==> config.mk <==
export PLATFORM = asap7
export DESIGN_NAME = sw_debounce
export DESIGN_NICKNAME = d
export VERILOG_FILES = /design/src/rtl/sw_debounce.sv
export SDC_FILE = /design/constraint.sdc
export NUM_CORES = 1
export LEC_CHECK = 0
export ABC_AREA = 1
export ABC_CLOCK_PERIOD_IN_PS = 270
export BUFFER_PORTS_ARGS = -buffer_cell BUFx2_ASAP7_75t_R
export CORE_MARGIN = 0.75
export CORE_UTILIZATION = 30
export CORNER = BC
export CTS_BUF_LIST = BUFx8_ASAP7_75t_R
export DETAILED_ROUTE_END_ITERATION = 8
export PLACE_DENSITY = 0.57
export SETUP_SLACK_MARGIN = 30.0
export SYNTH_ARGS = -nofsm -noshare
export SYNTH_HDL_FRONTEND = slang
export SYNTH_SLANG_ARGS = --single-unit
==> constraint.sdc <==
# times in ps, capacitances in fF
create_clock -name clk -period 270 [get_ports clk]
set_clock_uncertainty 20 [all_clocks]
set_input_delay 54 -clock clk [delete_from_list [all_inputs] [get_ports clk]]
set_output_delay 54 -clock clk [all_outputs]
set_load 5 [all_outputs]
==> src/rtl/sw_debounce.sv <==
// Per-bit switch conditioner: 2-flop synchroniser followed by a stability
// counter that commits a new level only after it has held for STABLE_CYCLES.
module sw_debounce #(
  parameter int unsigned N             = 10,
  parameter int unsigned STABLE_CYCLES = 16,
  parameter int unsigned CNT_W         = 5
) (
  input  logic         clk,
  input  logic         rst_n,
  input  logic [N-1:0] SW_raw,
  output logic [N-1:0] SW,
  output logic [N-1:0] changed_mask,
  output logic         changed
);

  localparam logic [CNT_W-1:0] CNT_LAST = CNT_W'(STABLE_CYCLES - 1);

  logic [N-1:0]            s1_q, s1_d;
  logic [N-1:0]            s2_q, s2_d;
  logic [N-1:0]            sw_q, sw_d;
  logic [N-1:0]            mask_q, mask_d;
  logic                    changed_q, changed_d;
  logic [N-1:0][CNT_W-1:0] cnt_q, cnt_d;

  always_comb begin
    s1_d   = SW_raw;
    s2_d   = s1_q;
    sw_d   = sw_q;
    mask_d = '0;
    cnt_d  = cnt_q;
    for (int unsigned i = 0; i < N; i++) begin
      // Any sample agreeing with the output restarts the stability window.
      if (s2_q[i] == sw_q[i]) begin
        cnt_d[i] = '0;
      end else if (cnt_q[i] == CNT_LAST) begin
        sw_d[i]   = s2_q[i];
        cnt_d[i]  = '0;
        mask_d[i] = 1'b1;
      end else begin
        cnt_d[i] = cnt_q[i] + 1'b1;
      end
    end
    changed_d = |mask_d;
  end

  always_ff @(posedge clk or negedge rst_n) begin
    if (!rst_n) begin
      s1_q      <= '0;
      s2_q      <= '0;
      sw_q      <= '0;
      mask_q    <= '0;
      changed_q <= 1'b0;
      cnt_q     <= '0;
    end else begin
      s1_q      <= s1_d;
      s2_q      <= s2_d;
      sw_q      <= sw_d;
      mask_q    <= mask_d;
      changed_q <= changed_d;
      cnt_q     <= cnt_d;
    end
  end

  assign SW           = sw_q;
  assign changed_mask = mask_q;
  assign changed      = changed_q;

endmodule

==> asap7_excerpts/config.mk <==
# From asap7/config.mk (excerpt)
# The design's config.mk overrides what is set with ?=.
export DONT_USE_CELLS          = *x1p*_ASAP7* *xp*_ASAP7*
export DONT_USE_CELLS          += SDF* ICG*
export IO_PLACER_H             ?= M4
export IO_PLACER_V             ?= M5
export MIN_ROUTING_LAYER       ?= M2
export MIN_CLK_ROUTING_LAYER   ?= M4
export MAX_ROUTING_LAYER       ?= M7
==> asap7_excerpts/tech.lef <==
# From asap7/lef/asap7_tech_1x_201209.lef (excerpt)
LAYER M1
  TYPE ROUTING ;
  DIRECTION VERTICAL ;
  PITCH 0.036 ;
  WIDTH 0.018 ;
END M1
LAYER M2
  TYPE ROUTING ;
  DIRECTION HORIZONTAL ;
  WIDTH 0.018 ;
  PITCH 0.045 0.036 ;
END M2
LAYER M3
  TYPE ROUTING ;
  DIRECTION VERTICAL ;
  PITCH 0.036 ;
  WIDTH 0.018 ;
END M3
LAYER M4
  TYPE ROUTING ;
  DIRECTION HORIZONTAL ;
  PITCH 0.048 ;
  WIDTH 0.024 ;
END M4
LAYER M5
  TYPE ROUTING ;
  DIRECTION VERTICAL ;
  PITCH 0.048 ;
  WIDTH 0.024 ;
END M5
LAYER M6
  TYPE ROUTING ;
  DIRECTION HORIZONTAL ;
  PITCH 0.064 ;
  WIDTH 0.032 ;
END M6
LAYER M7
  TYPE ROUTING ;
  DIRECTION VERTICAL ;
  PITCH 0.064 ;
  WIDTH 0.032 ;
  TYPE ROUTING ;
  DIRECTION VERTICAL ;
END M7
# From asap7/lef/asap7sc7p5t_28_R_1x_220121a.lef (excerpt)
SITE asap7sc7p5t
  CLASS CORE ;
  SIZE 0.054 BY 0.270 ;
END asap7sc7p5t
==> asap7_excerpts/setRC.tcl <==
# From asap7/setRC.tcl (excerpt)
# Resistance in kohm and capacitance in fF, per um of wire. Final timing uses extracted values instead.
set_layer_rc -layer M2 -resistance 4.62311E-02 -capacitance 1.84542E-01
set_layer_rc -layer M3 -resistance 3.63251E-02 -capacitance 1.53955E-01
set_layer_rc -layer M4 -resistance 2.03083E-02 -capacitance 1.89434E-01
set_layer_rc -layer M5 -resistance 1.93005E-02 -capacitance 1.71593E-01
set_layer_rc -layer M6 -resistance 1.18619E-02 -capacitance 1.76146E-01
set_layer_rc -layer M7 -resistance 1.25311E-02 -capacitance 1.47030E-01
set_wire_rc -signal -resistance 3.23151E-02 -capacitance 1.73323E-01
set_wire_rc -clock -resistance 5.13971E-02 -capacitance 1.44549E-01
==> asap7_excerpts/cells.lib <==
/* Excerpt of the cell library that the flow read, with its values unchanged. Cells: for some kinds
   of gate, the type with the most instances after synthesis of the first run. It also covers part
   of the worst setup path after synthesis of the first run. Some of that path's arcs have their
   delay table, in full. The other tables are samples, cut to their first index points. All files
   have the units and conditions of the first. Everything else is left out. */
/* asap7/lib/NLDM/asap7sc7p5t_AO_RVT_FF_nldm_211120.lib.gz */
library (asap7sc7p5t_AO_RVT_FF_nldm_211120) {
  delay_model : table_lookup;
  capacitive_load_unit (1,ff);
  leakage_power_unit : "1pW";
  time_unit : "1ps";
  voltage_unit : "1V";
  nom_temperature : 0;
  nom_voltage : 0.77;
  operating_conditions (PVT_0P77V_0C) {
    process : 1;
    temperature : 0;
    voltage : 0.77;
  }
  lu_table_template (delay_template_7x7_x1) {
    variable_1 : input_net_transition;
    variable_2 : total_output_net_capacitance;
  }
  cell (AOI21x1_ASAP7_75t_R) {
    area : 0.11664;
    pin (Y) {
      direction : output;
      function : "(!A1 * !B) + (!A2 * !B)";
      max_capacitance : 23.04;
      timing () {
        related_pin : "A1";
        timing_sense : negative_unate;
        timing_type : combinational;
        cell_rise (delay_template_7x7_x1) {
          index_1 ("5, 10, 20, 40, 80, 160, 320");
          index_2 ("0.36, 0.72, 1.44, 2.88, 5.76, 11.52, 23.04");
          values ( \
            "5.96814, 7.00437, 8.97875, 12.7661, 20.1556, 34.7842, 63.9627", \
            "6.90835, 8.06032, 10.0689, 13.8955, 21.3279, 36.0135, 65.1987", \
            "8.19471, 9.52115, 11.8893, 16.1288, 23.6446, 38.3999, 67.5834", \
            "10.0914, 11.7436, 14.5985, 19.5889, 28.0893, 42.9824, 72.2318", \
            "12.8026, 14.9031, 18.5292, 24.7752, 35.0048, 51.9836, 82.2085", \
            "16.9301, 19.694, 24.4606, 32.3027, 45.0723, 65.3918, 100.019", \
            "23.0616, 26.7893, 33.0203, 43.1364, 59.5542, 85.3671, 126.967" \
          );
        }
      }
    }
    pin (A1) {
      direction : input;
      capacitance : 1.23979;
    }
    pin (A2) {
      direction : input;
      capacitance : 1.08977;
    }
    pin (B) {
      direction : input;
      capacitance : 1.24162;
    }
  }
}
/* asap7/lib/NLDM/asap7sc7p5t_INVBUF_RVT_FF_nldm_220122.lib.gz */
library (asap7sc7p5t_INVBUF_RVT_FF_nldm_211120) {
  lu_table_template (delay_template_7x7_x1) {
    variable_1 : input_net_transition;
    variable_2 : total_output_net_capacitance;
  }
  power_lut_template (power_template_7x7_x1) {
    variable_1 : input_transition_time;
    variable_2 : total_output_net_capacitance;
  }
  cell (INVx1_ASAP7_75t_R) {
    area : 0.04374;
    leakage_power () {
      value : 32.6162;
    }
    pin (Y) {
      direction : output;
      function : "!A";
      max_capacitance : 46.08;
      internal_power () {
        related_pin : "A";
        rise_power (power_template_7x7_x1) {
          index_1 ("5, 10");
          index_2 ("0.72, 1.44");
          values ( \
            "0.156114, 0.160783", \
            "0.150311, 0.153121" \
          );
        }
      }
    }
    pin (A) {
      direction : input;
      capacitance : 0.683716;
    }
  }
  cell (INVx4_ASAP7_75t_R) {
    area : 0.08748;
    pin (Y) {
      direction : output;
      function : "!A";
      max_capacitance : 184.32;
      timing () {
        related_pin : "A";
        timing_sense : negative_unate;
        timing_type : combinational;
        cell_rise (delay_template_7x7_x1) {
          index_1 ("5, 10, 20, 40, 80, 160, 320");
          index_2 ("2.88, 5.76, 11.52, 23.04, 46.08, 92.16, 184.32");
          values ( \
            "4.96715, 6.92982, 10.8259, 18.5034, 33.8293, 64.4853, 125.813", \
            "6.37304, 8.66203, 12.5825, 20.2706, 35.6585, 66.3182, 127.541", \
            "8.36715, 11.3592, 15.9754, 23.7326, 39.1023, 69.7476, 131.038", \
            "11.0882, 15.041, 21.2557, 30.6438, 46.227, 76.6859, 138.175", \
            "14.8616, 20.26, 28.5078, 41.0482, 59.808, 90.3756, 151.454", \
            "20.4777, 27.5281, 38.6794, 55.2706, 80.6182, 118.057, 180.04", \
            "28.8855, 38.342, 52.9133, 75.3849, 109.397, 159.118, 234.231" \
          );
        }
      }
    }
    pin (A) {
      direction : input;
      capacitance : 2.5933;
    }
  }
}
/* asap7/lib/NLDM/asap7sc7p5t_SIMPLE_RVT_FF_nldm_211120.lib.gz */
library (asap7sc7p5t_SIMPLE_RVT_FF_nldm_250407) {
  lu_table_template (delay_template_7x7) {
    variable_1 : input_net_transition;
    variable_2 : total_output_net_capacitance;
  }
  cell (NAND3x2_ASAP7_75t_R) {
    area : 0.2916;
    pin (Y) {
      direction : output;
      function : "(!A) + (!B) + (!C)";
      max_capacitance : 92.16;
      timing () {
        related_pin : "C";
        timing_sense : negative_unate;
        timing_type : combinational;
        cell_rise (delay_template_7x7) {
          index_1 ("5, 10, 20, 40, 80, 160, 320");
          index_2 ("1.44, 2.88, 5.76, 11.52, 23.04, 46.08, 92.16");
          values ( \
            "11.0168, 13.1208, 17.181, 25.0695, 40.6003, 71.4848, 133.091", \
            "12.6401, 14.7646, 18.8369, 26.7509, 42.2988, 73.1862, 134.822", \
            "16.028, 18.1761, 22.2731, 30.2018, 45.773, 76.6707, 138.349", \
            "21.4927, 24.2158, 28.9988, 37.2159, 52.8142, 83.7323, 145.382", \
            "29.5332, 33.115, 39.2086, 49.7299, 66.9229, 97.8938, 159.523", \
            "42.0154, 46.4477, 54.2482, 68.0439, 90.321, 126.134, 188.074", \
            "61.843, 67.5094, 77.646, 95.2801, 124.27, 171.071, 243.966" \
          );
        }
      }
    }
    pin (A) {
      direction : input;
      capacitance : 2.8911;
    }
    pin (B) {
      direction : input;
      capacitance : 2.82094;
    }
    pin (C) {
      direction : input;
      capacitance : 2.6173;
    }
  }
  cell (NOR2x1_ASAP7_75t_R) {
    area : 0.08748;
    cell_leakage_power : 45.8729;
    leakage_power () {
      value : 45.8729;
    }
    pin (Y) {
      direction : output;
      function : "(!A * !B)";
      max_capacitance : 46.08;
    }
    pin (A) {
      direction : input;
      capacitance : 1.08944;
    }
    pin (B) {
      direction : input;
      capacitance : 1.10419;
    }
  }
}
/* asap7/lib/NLDM/asap7sc7p5t_SEQ_RVT_FF_nldm_220123.lib */
library (asap7sc7p5t_SEQ_RVT_FF_nldm_220123) {
  power_lut_template (passive_power_template_7x1) {
    variable_1 : input_transition_time;
  }
  cell (DFFASRHQNx1_ASAP7_75t_R) {
    area : 0.37908;
    leakage_power () {
      value : 190.671;
    }
    pin (QN) {
      direction : output;
      function : "IQN";
      max_capacitance : 46.08;
    }
    pin (CLK) {
      direction : input;
      capacitance : 0.503152;
      internal_power () {
        when : "(!D * !RESETN * !SETN * !QN)";
        rise_power (passive_power_template_7x1) {
          index_1 ("5, 10, 20");
          values ( \
            "0.3345, 0.32966, 0.324972" \
          );
        }
      }
    }
    pin (D) {
      direction : input;
      capacitance : 0.623429;
    }
    pin (RESETN) {
      direction : input;
      capacitance : 0.802909;
    }
    pin (SETN) {
      direction : input;
      capacitance : 1.16446;
    }
    ff (IQN,IQNN) {
      clear : "!SETN";
      clocked_on : "CLK";
      next_state : "!D";
      preset : "!RESETN";
    }
  }
}
After elaboration in Yosys (flattened, before gate mapping) --
Index checks and enable logic that the tools add are counted.
Cells by class: $add $sub $neg 10, multipliers 0, div/mod/pow operators 0, magnitude comparators 0, equality and inequality tests 20, shift operators 0, mux-type cells 40, bitwise logic cells 10, reduce and logical (&&, ||, !) cells 11
Operator list (number):
- 5-bit two-way mux | 20
- 5-bit by 1-bit adder with 5-bit output (second input constant) | 10
- 5-bit by 4-bit == test with 1-bit output (second input constant) | 10
- 1-bit two-way mux | 20
- 2-bit AND reduction | 10
- 1-bit == test | 10
- 1-bit NOT | 10
- 10-bit OR reduction | 1
Word-level totals: flip-flop bits (word level) 91, bits in latches 0, bits in writable memories 0, bits in read-only memories 0, input bits 12, logic and storage cells 115, memories kept 0

Logic depth before layout (Yosys ltp) --
Gate-level depths: netlist of the first run.
depth after elaboration 4, depth in mapped cells 7, depth with buffers taken out 7

Least setup slack after synthesis of the first run --
OpenSTA, ideal clock, no wires.
path type register to register, start point register sw_q[7], in the netlist SW[7], end point register changed_q, in the netlist changed, arrival time 133.9 ps, required time 234.7 ps, setup slack 100.7 ps, cell stages (with the launch flop) 8, period minus slack after synthesis 169.3 ps, path through DFFASRHQNx1 > INVx4 > NAND2x2 > AOI21x1 > NAND2x2 > NAND2x1 > NOR2x1 > NAND3x2
Between the ends: word-level cells in the longest chain between the ends 3
Ends and longest elaborated chain:
- from (decl) | line 20 | logic [N-1:0] sw_q, sw_d;
- from (signal assigned) | line 57 | sw_q <= sw_d;
- 1-bit == test | line 33 | if (s2_q[i] == sw_q[i]) begin
- 1-bit two-way mux | line 33
- 10-bit OR reduction | line 43 | changed_d = |mask_d;
- via changed_d | line 22 | logic changed_q, changed_d;
- to (signal assigned) | line 59 | changed_q <= changed_d;
- to (decl) | line 22
The timed path passes the listed nets, and every way through them passes these cells. A chain may end at the register's enable or synchronous reset.

Worst setup path after layout of the first run --
start point register sw_q[7], in the netlist SW[7], end point output SW[7]
RTL lines:
- to (decl) | line 11 | output logic [N-1:0] SW,
No word-level cell between the ends.

The excerpt's cells in the synthesized netlist of the first run --
Instances and area:
- DFFASRHQNx1 | number 91, area of all instances 34.496 sq um
- INVx1 | number 90, area of all instances 3.937 sq um
- NOR2x1 | number 36, area of all instances 3.149 sq um
- NAND3x2 | number 3, area of all instances 0.875 sq um
- AOI21x1 | number 1, area of all instances 0.117 sq um
- INVx4 | number 1, area of all instances 0.087 sq um
- types not in the excerpt (13) | number 129, area of all instances 13.720 sq um
- all cells | number 351, area of all instances 56.381 sq um

Slew, load and delay along the worst setup path after synthesis of the first run --
OpenSTA, ideal clock, no wires.
Launch: path type register to register, clock arrival at the launching flip-flop 0.0 ps
Arcs:
- DFFASRHQNx1 | arc CLK to QN, edge in and out rise to fall, input slew 0.0 ps, load 3.63 fF, arc delay 47.7 ps, arrival at the output 47.7 ps
- INVx4 | arc A to Y, edge in and out fall to rise, input slew 30.4 ps, load 7.84 fF, arc delay 15.2 ps, arrival at the output 63.0 ps
- NAND2x2 | arc B to Y, edge in and out rise to fall, input slew 19.0 ps, load 2.29 fF, arc delay 8.9 ps, arrival at the output 71.9 ps
- AOI21x1 | arc A1 to Y, edge in and out fall to rise, input slew 12.0 ps, load 2.22 fF, arc delay 12.5 ps, arrival at the output 84.5 ps
- NAND2x2 | arc B to Y, edge in and out rise to fall, input slew 19.3 ps, load 3.47 fF, arc delay 10.7 ps, arrival at the output 95.2 ps
- NAND2x1 | arc A to Y, edge in and out fall to rise, input slew 14.0 ps, load 1.10 fF, arc delay 11.7 ps, arrival at the output 106.9 ps
- NOR2x1 | arc B to Y, edge in and out rise to fall, input slew 13.3 ps, load 2.52 fF, arc delay 12.6 ps, arrival at the output 119.6 ps
- NAND3x2 | arc C to Y, edge in and out fall to rise, input slew 18.8 ps, load 0.62 fF, arc delay 14.4 ps, arrival at the output 133.9 ps
At the end point: arrival time 133.9 ps, required time 234.7 ps, setup slack 100.7 ps

==> run metrics, run 1 <==
Worst-path clk slew=16 ps; commonest non-fill, non-tap cells in the layout=91 x DFFASRHQNx1, 91 x TIEHIx1, 90 x INVx1; Final period util=75.2%; Hold WC Path Type=in -> reg; #FFs+latches synth=91; FF-to-FF Start=cnt_q[0]$_DFF_PN0_; M3 usage=9.68%; Die H=15.2 um; worst-margin pin slew=76.0 ps; CTS tree=done; Leakage=29.4 nW; Port-buffer cells=32; largest net degree at the start of global routing=52; Critical Path RT=196 ps; syn avg cell area=0.161 um2; fmax=4.92 GHz; Post-DRT Antenna Nets=0; Initial Utilization=30.6%; Cell variety after synth=19; die width=15.2 um; wire length on M4=61 um; ant diodes=0; Min-Delay Endpoint=s1_q[3]$_DFF_PN0_; flop-to-flop setup slack=91 ps; Post-Syn Instances=351; initial drt markers=91; power density cells=11,800 nW/um2; Post-CTS Setup Inserts=0; latest clock arrival within the worst-skew pair=43 ps; gr ovfl total=0; DR WL M3=410 um; WS Path Type=reg -> out; wl on M2=294 um; Worst setup EP type=output pin; worst endpoint data arrival time=129 ps; total wire length=781 um; Worst R2R End=changed$_DFF_PN0_; Setup-failing EPs final=0; nets=515; vias in the first global route=3,144; slew margin rel.=76.2%; GPL Wtd Cong=0.530; row count=50; share of cells above drive strength 1=24.4%; CP Launch Type=register; Synthesis Warnings=1; Cell Area, Synth=56.4 um2; Async SR Flop Fraction=100%; Total Power=0.819 mW; H-tree Lvls=3; status=finished, final reports clean; RSZ-0062 raised after global routing=no; io pins=33; Tmin final=203 ps; Final Slew Violations=0; DRC=0; root buffer cell=BUFx8; M2 Track Usage GR=9.45%; average vias per placed instance=5.13; GR peak layer=M3; total negative slack=0 ps; first-pass detailed-route iteration total=3; core area=184 um2; hold_sp=SW_raw[3]; sequential share of the synthesized area=61.2%; Die ar.=231 um2; drt wl/cell=1.28 um; # clock sinks=91; first-pass GRT wire length=1380 um; Most used DFF post-synth=DFFASRHQNx1; M4 Use GR=2.47%; Clock Tree Buf Depth=2; Post-DP HPWL=574 um; Reg2Reg Depth=7; max cap viols=0; WHS Path Cells=2; GRT Util Overall=4.64%; Area Growth Syn to Fin=23.4%; Worst VDD drop=3.27 mV; vias=3,116; TritonCTS Buffers=9; endpoints failing hold=0; critical path peak fanout=3
-- registers in the layout, indices dropped and copies added (netlist names) --
register,count
changed,1
s2_q,10
cnt_q,50
s1_q,10
changed_mask,10
SW,10
-- how the worst max path moves through the flow --
stage	start	end	slack, ps	depth (start not counted)
finish	SW[7]$_DFFE_PN0P_	SW[7]	67	2
global route	SW[7]$_DFFE_PN0P_	SW[7]	62	2
CTS	SW[7]$_DFFE_PN0P_	SW[7]	65	2
detailed placement	cnt_q[0]$_DFF_PN0_	changed$_DFF_PN0_	94	7
global placement	cnt_q[0]$_DFF_PN0_	changed$_DFF_PN0_	98	7
floorplan	SW[7]$_DFFE_PN0P_	changed$_DFF_PN0_	101	7
-- timing repair --
action	in CTS	in global routing
hold buffers	11	6
hold endpoints to repair	19	6
resized for setup	0	0
endpoints found under the setup margin	0	0
-- cells in the mapped netlist, types with 4 or more instances --
cell type	number	area [um2]
AND2x2	15	1.31
NOR2x1	36	3.15
OAI21x1	4	0.467
AND3x1	29	2.54
INVx1	90	3.94
OA21x2	16	1.63
NAND2x2	9	1.31
AO21x1	13	1.14
NAND2x1	22	1.92
NOR2x2	8	1.17
DFFASRHQNx1	91	34.5
XNOR2x1	7	1.22
-- metrics by stage --
stage	hold slack (ps)	cell area, um2	util, %	setup slack, ps	instances
2_1_floorplan	10.8	60.3	-	101	441
3_3_place_gp	11.1	65.8	35.7	97.8	575
3_5_place_dp	11.3	65.8	35.7	94.3	575
4_1_cts	0.151	69.2	37.5	65.1	602
5_1_grt	0.193	69.6	37.7	61.7	608
6_report	0.513	69.6	37.7	66.9	608
-- power breakdown --
part | total [mW] | leakage, nW | switching, mW | internal (mW)
registers | 0.362 | 9.70 | 0.0167 | 0.345
clock network | 0.380 | 1.98 | 0.196 | 0.184
logic | 0.0773 | 17.7 | 0.0481 | 0.0291
-- area by class of cell --
class / count / area, um2
Timing Repair Buffer: 51 / 3.81
Multi-Input combinational cell: 167 / 17.8
Sequential cell: 91 / 34.5
Clock buffer: 10 / 1.75
Fill cell: 868 / 115
Clock inverter: 6 / 0.802
Tap cell: 100 / 2.92
Tie cell: 91 / 3.98
Inverter: 92 / 4.08
-- cell families (layout without fill, tap and decap cells) --
logic type	after synthesis	after routing	share of synthesized area (%)
buf+inv	92	159	7.24
flops	91	91	61.2
xor+xnor	9	9	2.74
other cells	1	91	0.0776
simple gates	124	124	22.8
compound gates	34	34	5.95
-- per-layer routing --
layer,up-vias,part of all wire (%)
M4,21,7.8
M5,0,1.9
M1,1231,-
M7,-,0
M2,1758,38
M6,0,0
M3,106,52
-- critical path, cell delays in order (launching register included) --
cell         delay (ps)
DFFASRHQNx1          53
INVx4                12
BUFx2                21
(Power assumes the default switching activity.)
==> run 2, diff against run 1 <==
Settings changed: ABC_AREA 1 to 0, ABC_CLOCK_PERIOD_IN_PS 270 to 180, PLACE_DENSITY 0.57 to 0.58.
Clock period 270 ps to 180 ps, I/O delays scaled along.
==> run 2 against run 1 <==
Largest power group unchanged; critical path type unchanged; register-to-register slack lost 89 ps; die area shrank 4.4%; via count grew 8.1%; sequential share of layout area shrank 4.4 points; first-iteration DRC count shrank 26%.
==> run metrics, run 2 <==
latest clock arrival within the worst-skew pair=42 ps; GPL Wtd Cong=0.511; Reg power frac=40.6%; P_sw=0.368 mW; share of cells above drive strength 1=41.9%; #FFs+latches synth=91; Post-DP HPWL=602 um; Total Power=1.33 mW; CTS tree=done; vias in the first global route=3,473; wire length on M4=48 um; uppermost layer routed=M5; Worst-path clk slew=13 ps; DP Worst Slack=4.77 ps; xor/xnor share of the synthesized area=7.78%; WS Path Type=reg -> out; first-pass GRT wire length=1490 um; Synthesis Warnings=1; total negative slack=0 ps; # clock sinks=91; fmax=5.60 GHz; part of the power in combinational logic=14.5%; root buffer cell=BUFx8; main combinational cell family by area after synthesis=simple AND/OR/NAND/NOR gates; Seq. cell area=34.5 um2; Post-Syn Instances=300; slowest stage delay, CP=44 ps; setup ws final=1.56 ps; Worst setup EP type=output pin; CP Cell Sequence=BUFx3, INVx2, BUFx6f; P_int=0.961 mW; Largest register FFs=50; DRC=0; first-pass detailed-route iteration total=2; RSZ-0062 raised after global routing=yes; worst endpoint data arrival time=122 ps; multi-input logic area=17.2 um2; GRT Util Overall=5.12%; Fillers=883; Area Growth Syn to Fin=42.6%; Most used DFF post-synth=DFFASRHQNx1; Most flops, register=cnt_q; wl on M2=343 um; Port-buffer cells=32; Simple-Gate Fraction of Synth Area=18.7%; Cell variety after synth=21; worst-margin pin slew=76.1 ps; Async SR Flop Fraction=100%; status=finished, final reports clean; max cap viols=0; initial drt markers=67; Cell Area, Synth=53.6 um2; io pins=33; Sw Share=27.7%; total wire length=863 um; syn avg cell area=0.179 um2; TritonCTS Buffers=9; synth top area cells=DFFASRHQNx1 64%, XOR2x2 6.0%, AND3x1 4.9%, AND2x2 4.4%, INVx1 4.1%; row count=49; H-tree Lvls=3; Post-DRT Antenna Nets=0; endpoints failing hold=0; Post-synth top cells=91 x DFFASRHQNx1, 50 x INVx1, 30 x AND3x1, 27 x AND2x2, 20 x XOR2x2; power density cells=17,400 nW/um2; Die H=14.9 um; Initial Utilization=30.4%; slew margin rel.=76.2%; die width=14.9 um; DR WL M3=457 um; count leader, synth=DFFASRHQNx1; CP max stage cell=DFFASRHQNx1; Clock Tree Buf Depth=2; Setup-failing EPs final=0; Die ar.=221 um2; post-synth top area share=64.4%; commonest non-fill, non-tap cells in the layout=91 x DFFASRHQNx1, 91 x TIEHIx1, 88 x BUFx3; average vias per placed instance=5.19; core area=176 um2; Final period util=99.1%; largest net degree at the start of global routing=46; Critical Path RT=124 ps; CP Launch Type=register; sequential share of the synthesized area=64.4%; gr ovfl total=0; Final Slew Violations=0; Hold WC Path Type=in -> async; Clk pwr share=44.9%; final core occ=43.3%; Adder-Cell Fraction of Synth Area=0%; Leakage=42.0 nW; nets=558; drt wl/cell=1.33 um; Worst VDD drop=5.36 mV; compound-gate portion of the synthesized area=5.03%; vias=3,369; Tmin final=178 ps; leading area contributor after synthesis=DFFASRHQNx1; critical path peak fanout=2; ant diodes=0
## run 2: changes by cell type in the layout (fill, tap and decap cells not counted), sizes merged, moves of 9 or more
cell,change
OR3,+16
AND2,+12
NAND2,-18
BUF,+97
INV,-44
OA21,-11
XOR2,+20
OR4,+9
AO21,-13
NOR2,-34
## run 2: repair_timing
item                       CTS  global route
setup endpoints to repair   38            68
hold endpoints to repair    24             0
gates resized for setup     40             7
pin swaps                    9            32
hold buffers                32             0
setup buffers               24            12
## run 2: power groups by stage
stage | sequential [mW] | combinational (mW) | clock (mW)
6_report | 0.540 | 0.193 | 0.597
2_1_floorplan | 0.566 | 0.0882 | 0
3_5_place_dp | 0.553 | 0.166 | 0
5_1_grt | 0.542 | 0.203 | 0.632
4_1_cts | 0.541 | 0.187 | 0.611
3_3_place_gp | 0.552 | 0.164 | 0
## run 2: layout make-up
type	instances	area share, %
clock buffers	13	2.98
clock inverters	3	0.305
inverters	50	2.96
multi-input cells	158	22.5
flip-flops and latches	91	45.1
well taps	98	3.74
tie cells	91	5.21
repair buffers	145	17.2
## run 2: layer usage
layer / track usage [%] / up-vias
M3: 10.7 / 95
M7: 0 / -
M1: - / 1349
M5: 1.18 / 0
M2: 10.7 / 1899
M6: 0 / 0
M4: 2.46 / 26
## run 2: cell families after synthesis
group,count (synthesis)
other cells,1
xor+xnor,26
buf+inv,50
simple gates,109
flops,91
compound gates,23
## run 2: metrics by stage
| stage | instance area, um2 | instances | hold slack [ps] |
|---|---|---|---|
| 2_1_floorplan | 57.5 | 390 | -0.903 |
| 3_3_place_gp | 67.1 | 565 | 11.2 |
| 3_5_place_dp | 67.1 | 565 | 11.3 |
| 4_1_cts | 74.9 | 637 | 2.78 |
| 5_1_grt | 76.4 | 649 | 2.47 |
| 6_report | 76.4 | 649 | 2.46 |
## run 2: final timing paths
kind	start	endpoint	slack (ps)	depth (start not counted)
hold reg to reg	s1_q[6]$_DFF_PN0_	s2_q[6]$_DFF_PN0_	10	1
max in group asynchronous	rst_n	cnt_q[32]$_DFF_PN0_	106	3
setup reg to reg	SW[7]$_DFFE_PN0P_	changed$_DFF_PN0_	2	5
min in group clk	SW_raw[0]	s1_q[0]$_DFF_PN0_	8	4
hold / removal	rst_n	cnt_q[1]$_DFF_PN0_	2	3
setup / recovery	SW[5]$_DFFE_PN0P_	SW[5]	2	3
## run 2: critical path, delay by kind of cell, from the launching register on
kind,cells,cell delay (ps)
buffers and inverters,3,37
flip-flops,1,44
==> run 3, diff against run 2 <==
Settings changed: CORE_ASPECT_RATIO from default to 1.5.
==> run 3 against run 2 <==
Largest power group is now registers; first-iteration DRC count is 1.5% higher; die area is 0.37% higher; cell count is 4.6% higher; hold slack better by 1.8 ps; design area is 1.5% higher; utilization is 0.80 points higher; power is 6.8% lower; register-to-register slack worse by 2 ps; sequential share of layout area is 0.66 points lower; critical endpoint is now changed$_DFF_PN0_; count of clock-buffer cells in the layout is 4 lower.
==> run metrics, run 3 (synthesis gave the netlist of run 2 again) <==
gr ovfl total=0; die width=12.4 um; Leakage=43.3 nW; Die ar.=222 um2; Post-DRT Antenna Nets=0; H-tree Lvls=3; Largest register FFs=50; Setup-failing EPs final=0; Worst-path clk slew=13 ps; first-pass GRT wire length=1500 um; total negative slack=0 ps; WS Path Type=reg -> reg; commonest non-fill, non-tap cells in the layout=93 x BUFx3, 91 x DFFASRHQNx1, 91 x TIEHIx1; Final period util=99.7%; Clock Tree Buf Depth=2; # clock sinks=91; status=finished, final reports clean; power density cells=16,000 nW/um2; DRC=0; part of the power in combinational logic=15.7%; endpoints failing hold=0; Critical Path RT=187 ps; root buffer cell=BUFx8; nets=567; Tmin final=179 ps; row count=60; largest net degree at the start of global routing=25; io pins=33; P_sw=0.370 mW; GRT Util Overall=5.16%; first-pass detailed-route iteration total=3; Clk pwr share=40.6%; worst-margin pin slew=54.1 ps; worst endpoint data arrival time=187 ps; Port-buffer cells=32; CP Launch Type=register; share of cells above drive strength 1=43.1%; initial drt markers=68; P_int=0.869 mW; average vias per placed instance=5.06; Die H=17.9 um; Initial Utilization=30.5%; final core occ=44.1%; Final Slew Violations=0; vias=3,439; GPL Wtd Cong=0.519; Fillers=853; slew margin rel.=83.1%; RSZ-0062 raised after global routing=yes; latest clock arrival within the worst-skew pair=41 ps; max cap viols=0; flop-to-flop setup slack=0.6 ps; critical path peak fanout=2; WHS=4.27 ps; Reg power frac=43.7%; vias in the first global route=3,423; Sw Share=29.9%; drt wl/cell=1.31 um; total wire length=887 um; core area=176 um2; commonest non-fill, non-tap cell in the layout=BUFx3; FF-to-FF Start=SW[4]$_DFFE_PN0P_; ant diodes=0; Worst setup EP type=register; Hold WC Path Type=in -> async; Worst VDD drop=5.39 mV; fmax=5.57 GHz; crit path from=SW[4]$_DFFE_PN0P_; Area Growth Syn to Fin=44.7%; CTS tree=done; Post-DP HPWL=611 um; Most flops, register=cnt_q; TritonCTS Buffers=9
-- run 3: changes by cell type in the layout (fill, tap and decap cells not counted), sizes merged --
cell / before / now
BUF: 158 / 163
INV: 53 / 56
-- run 3: final timing paths --
path | end | cells past startpoint
max | changed$_DFF_PN0_ | 5
min | s2_q[2]$_DFF_PN0_ | 3
max reg2reg | changed$_DFF_PN0_ | 5
min reg2reg | s2_q[1]$_DFF_PN0_ | 1
max in group asynchronous | cnt_q[35]$_DFF_PN0_ | 3
min in group clk | s1_q[5]$_DFF_PN0_ | 4
-- run 3: routing by layer --
metal / wire [um] / GRT usage [%]
M6: 0 / 0
M2: 318 / 10.5
M4: 53 / 1.23
M3: 497 / 11.5
M5: 18 / 1.84
M7: 0 / 0
-- run 3: area by class of cell --
type | count | area, um2 | share of cell area (%)
well taps | 120 | 3.50 | 4.51
multi-input cells | 158 | 17.4 | 22.4
clock inverters | 6 | 0.408 | 0.526
repair buffers | 154 | 13.9 | 17.9
inverters | 50 | 2.32 | 2.99
flip-flops and latches | 91 | 34.5 | 44.5
tie cells | 91 | 3.98 | 5.13
clock buffers | 9 | 1.57 | 2.03
-- run 3: critical path, cell delays in order (launching register included) --
cell and delay (ps):
DFFASRHQNx1 44, BUFx3 16, XNOR2x2 23, OR3x1 23, OA211x2 29, NAND3x1 11
-- run 3: stage by stage --
stage | area (um2) | setup WS [ps] | total power [mW] | cells
2_1_floorplan | 57.5 | -0.680 | 0.654 | 390
3_3_place_gp | 67.4 | 4.37 | 0.714 | 586
4_1_cts | 76.1 | -1.00 | 1.24 | 665
6_report | 77.6 | 0.567 | 1.24 | 679
5_1_grt | 77.6 | -3.45 | 1.28 | 679
3_5_place_dp | 67.4 | 3.09 | 0.717 | 586
-- run 3: timing repair --
item / 4_1_cts / 5_1_grt
hold buffers: 32 / 0
endpoints found under the setup margin: 39 / 65
setup buffers: 32 / 14
resized for setup: 57 / 4
pin swaps: 35 / 29
hold endpoints to repair: 24 / 0
-- run 3: power by group through the flow --
stage | Clock, mW | Sequential (mW) | Combinational, mW
after floorplan | 0 | 0.566 | 0.0882
after global placement | 0 | 0.553 | 0.161
after detailed placement | 0 | 0.554 | 0.163
after CTS | 0.512 | 0.541 | 0.190
after global routing | 0.531 | 0.543 | 0.204
final | 0.503 | 0.541 | 0.194
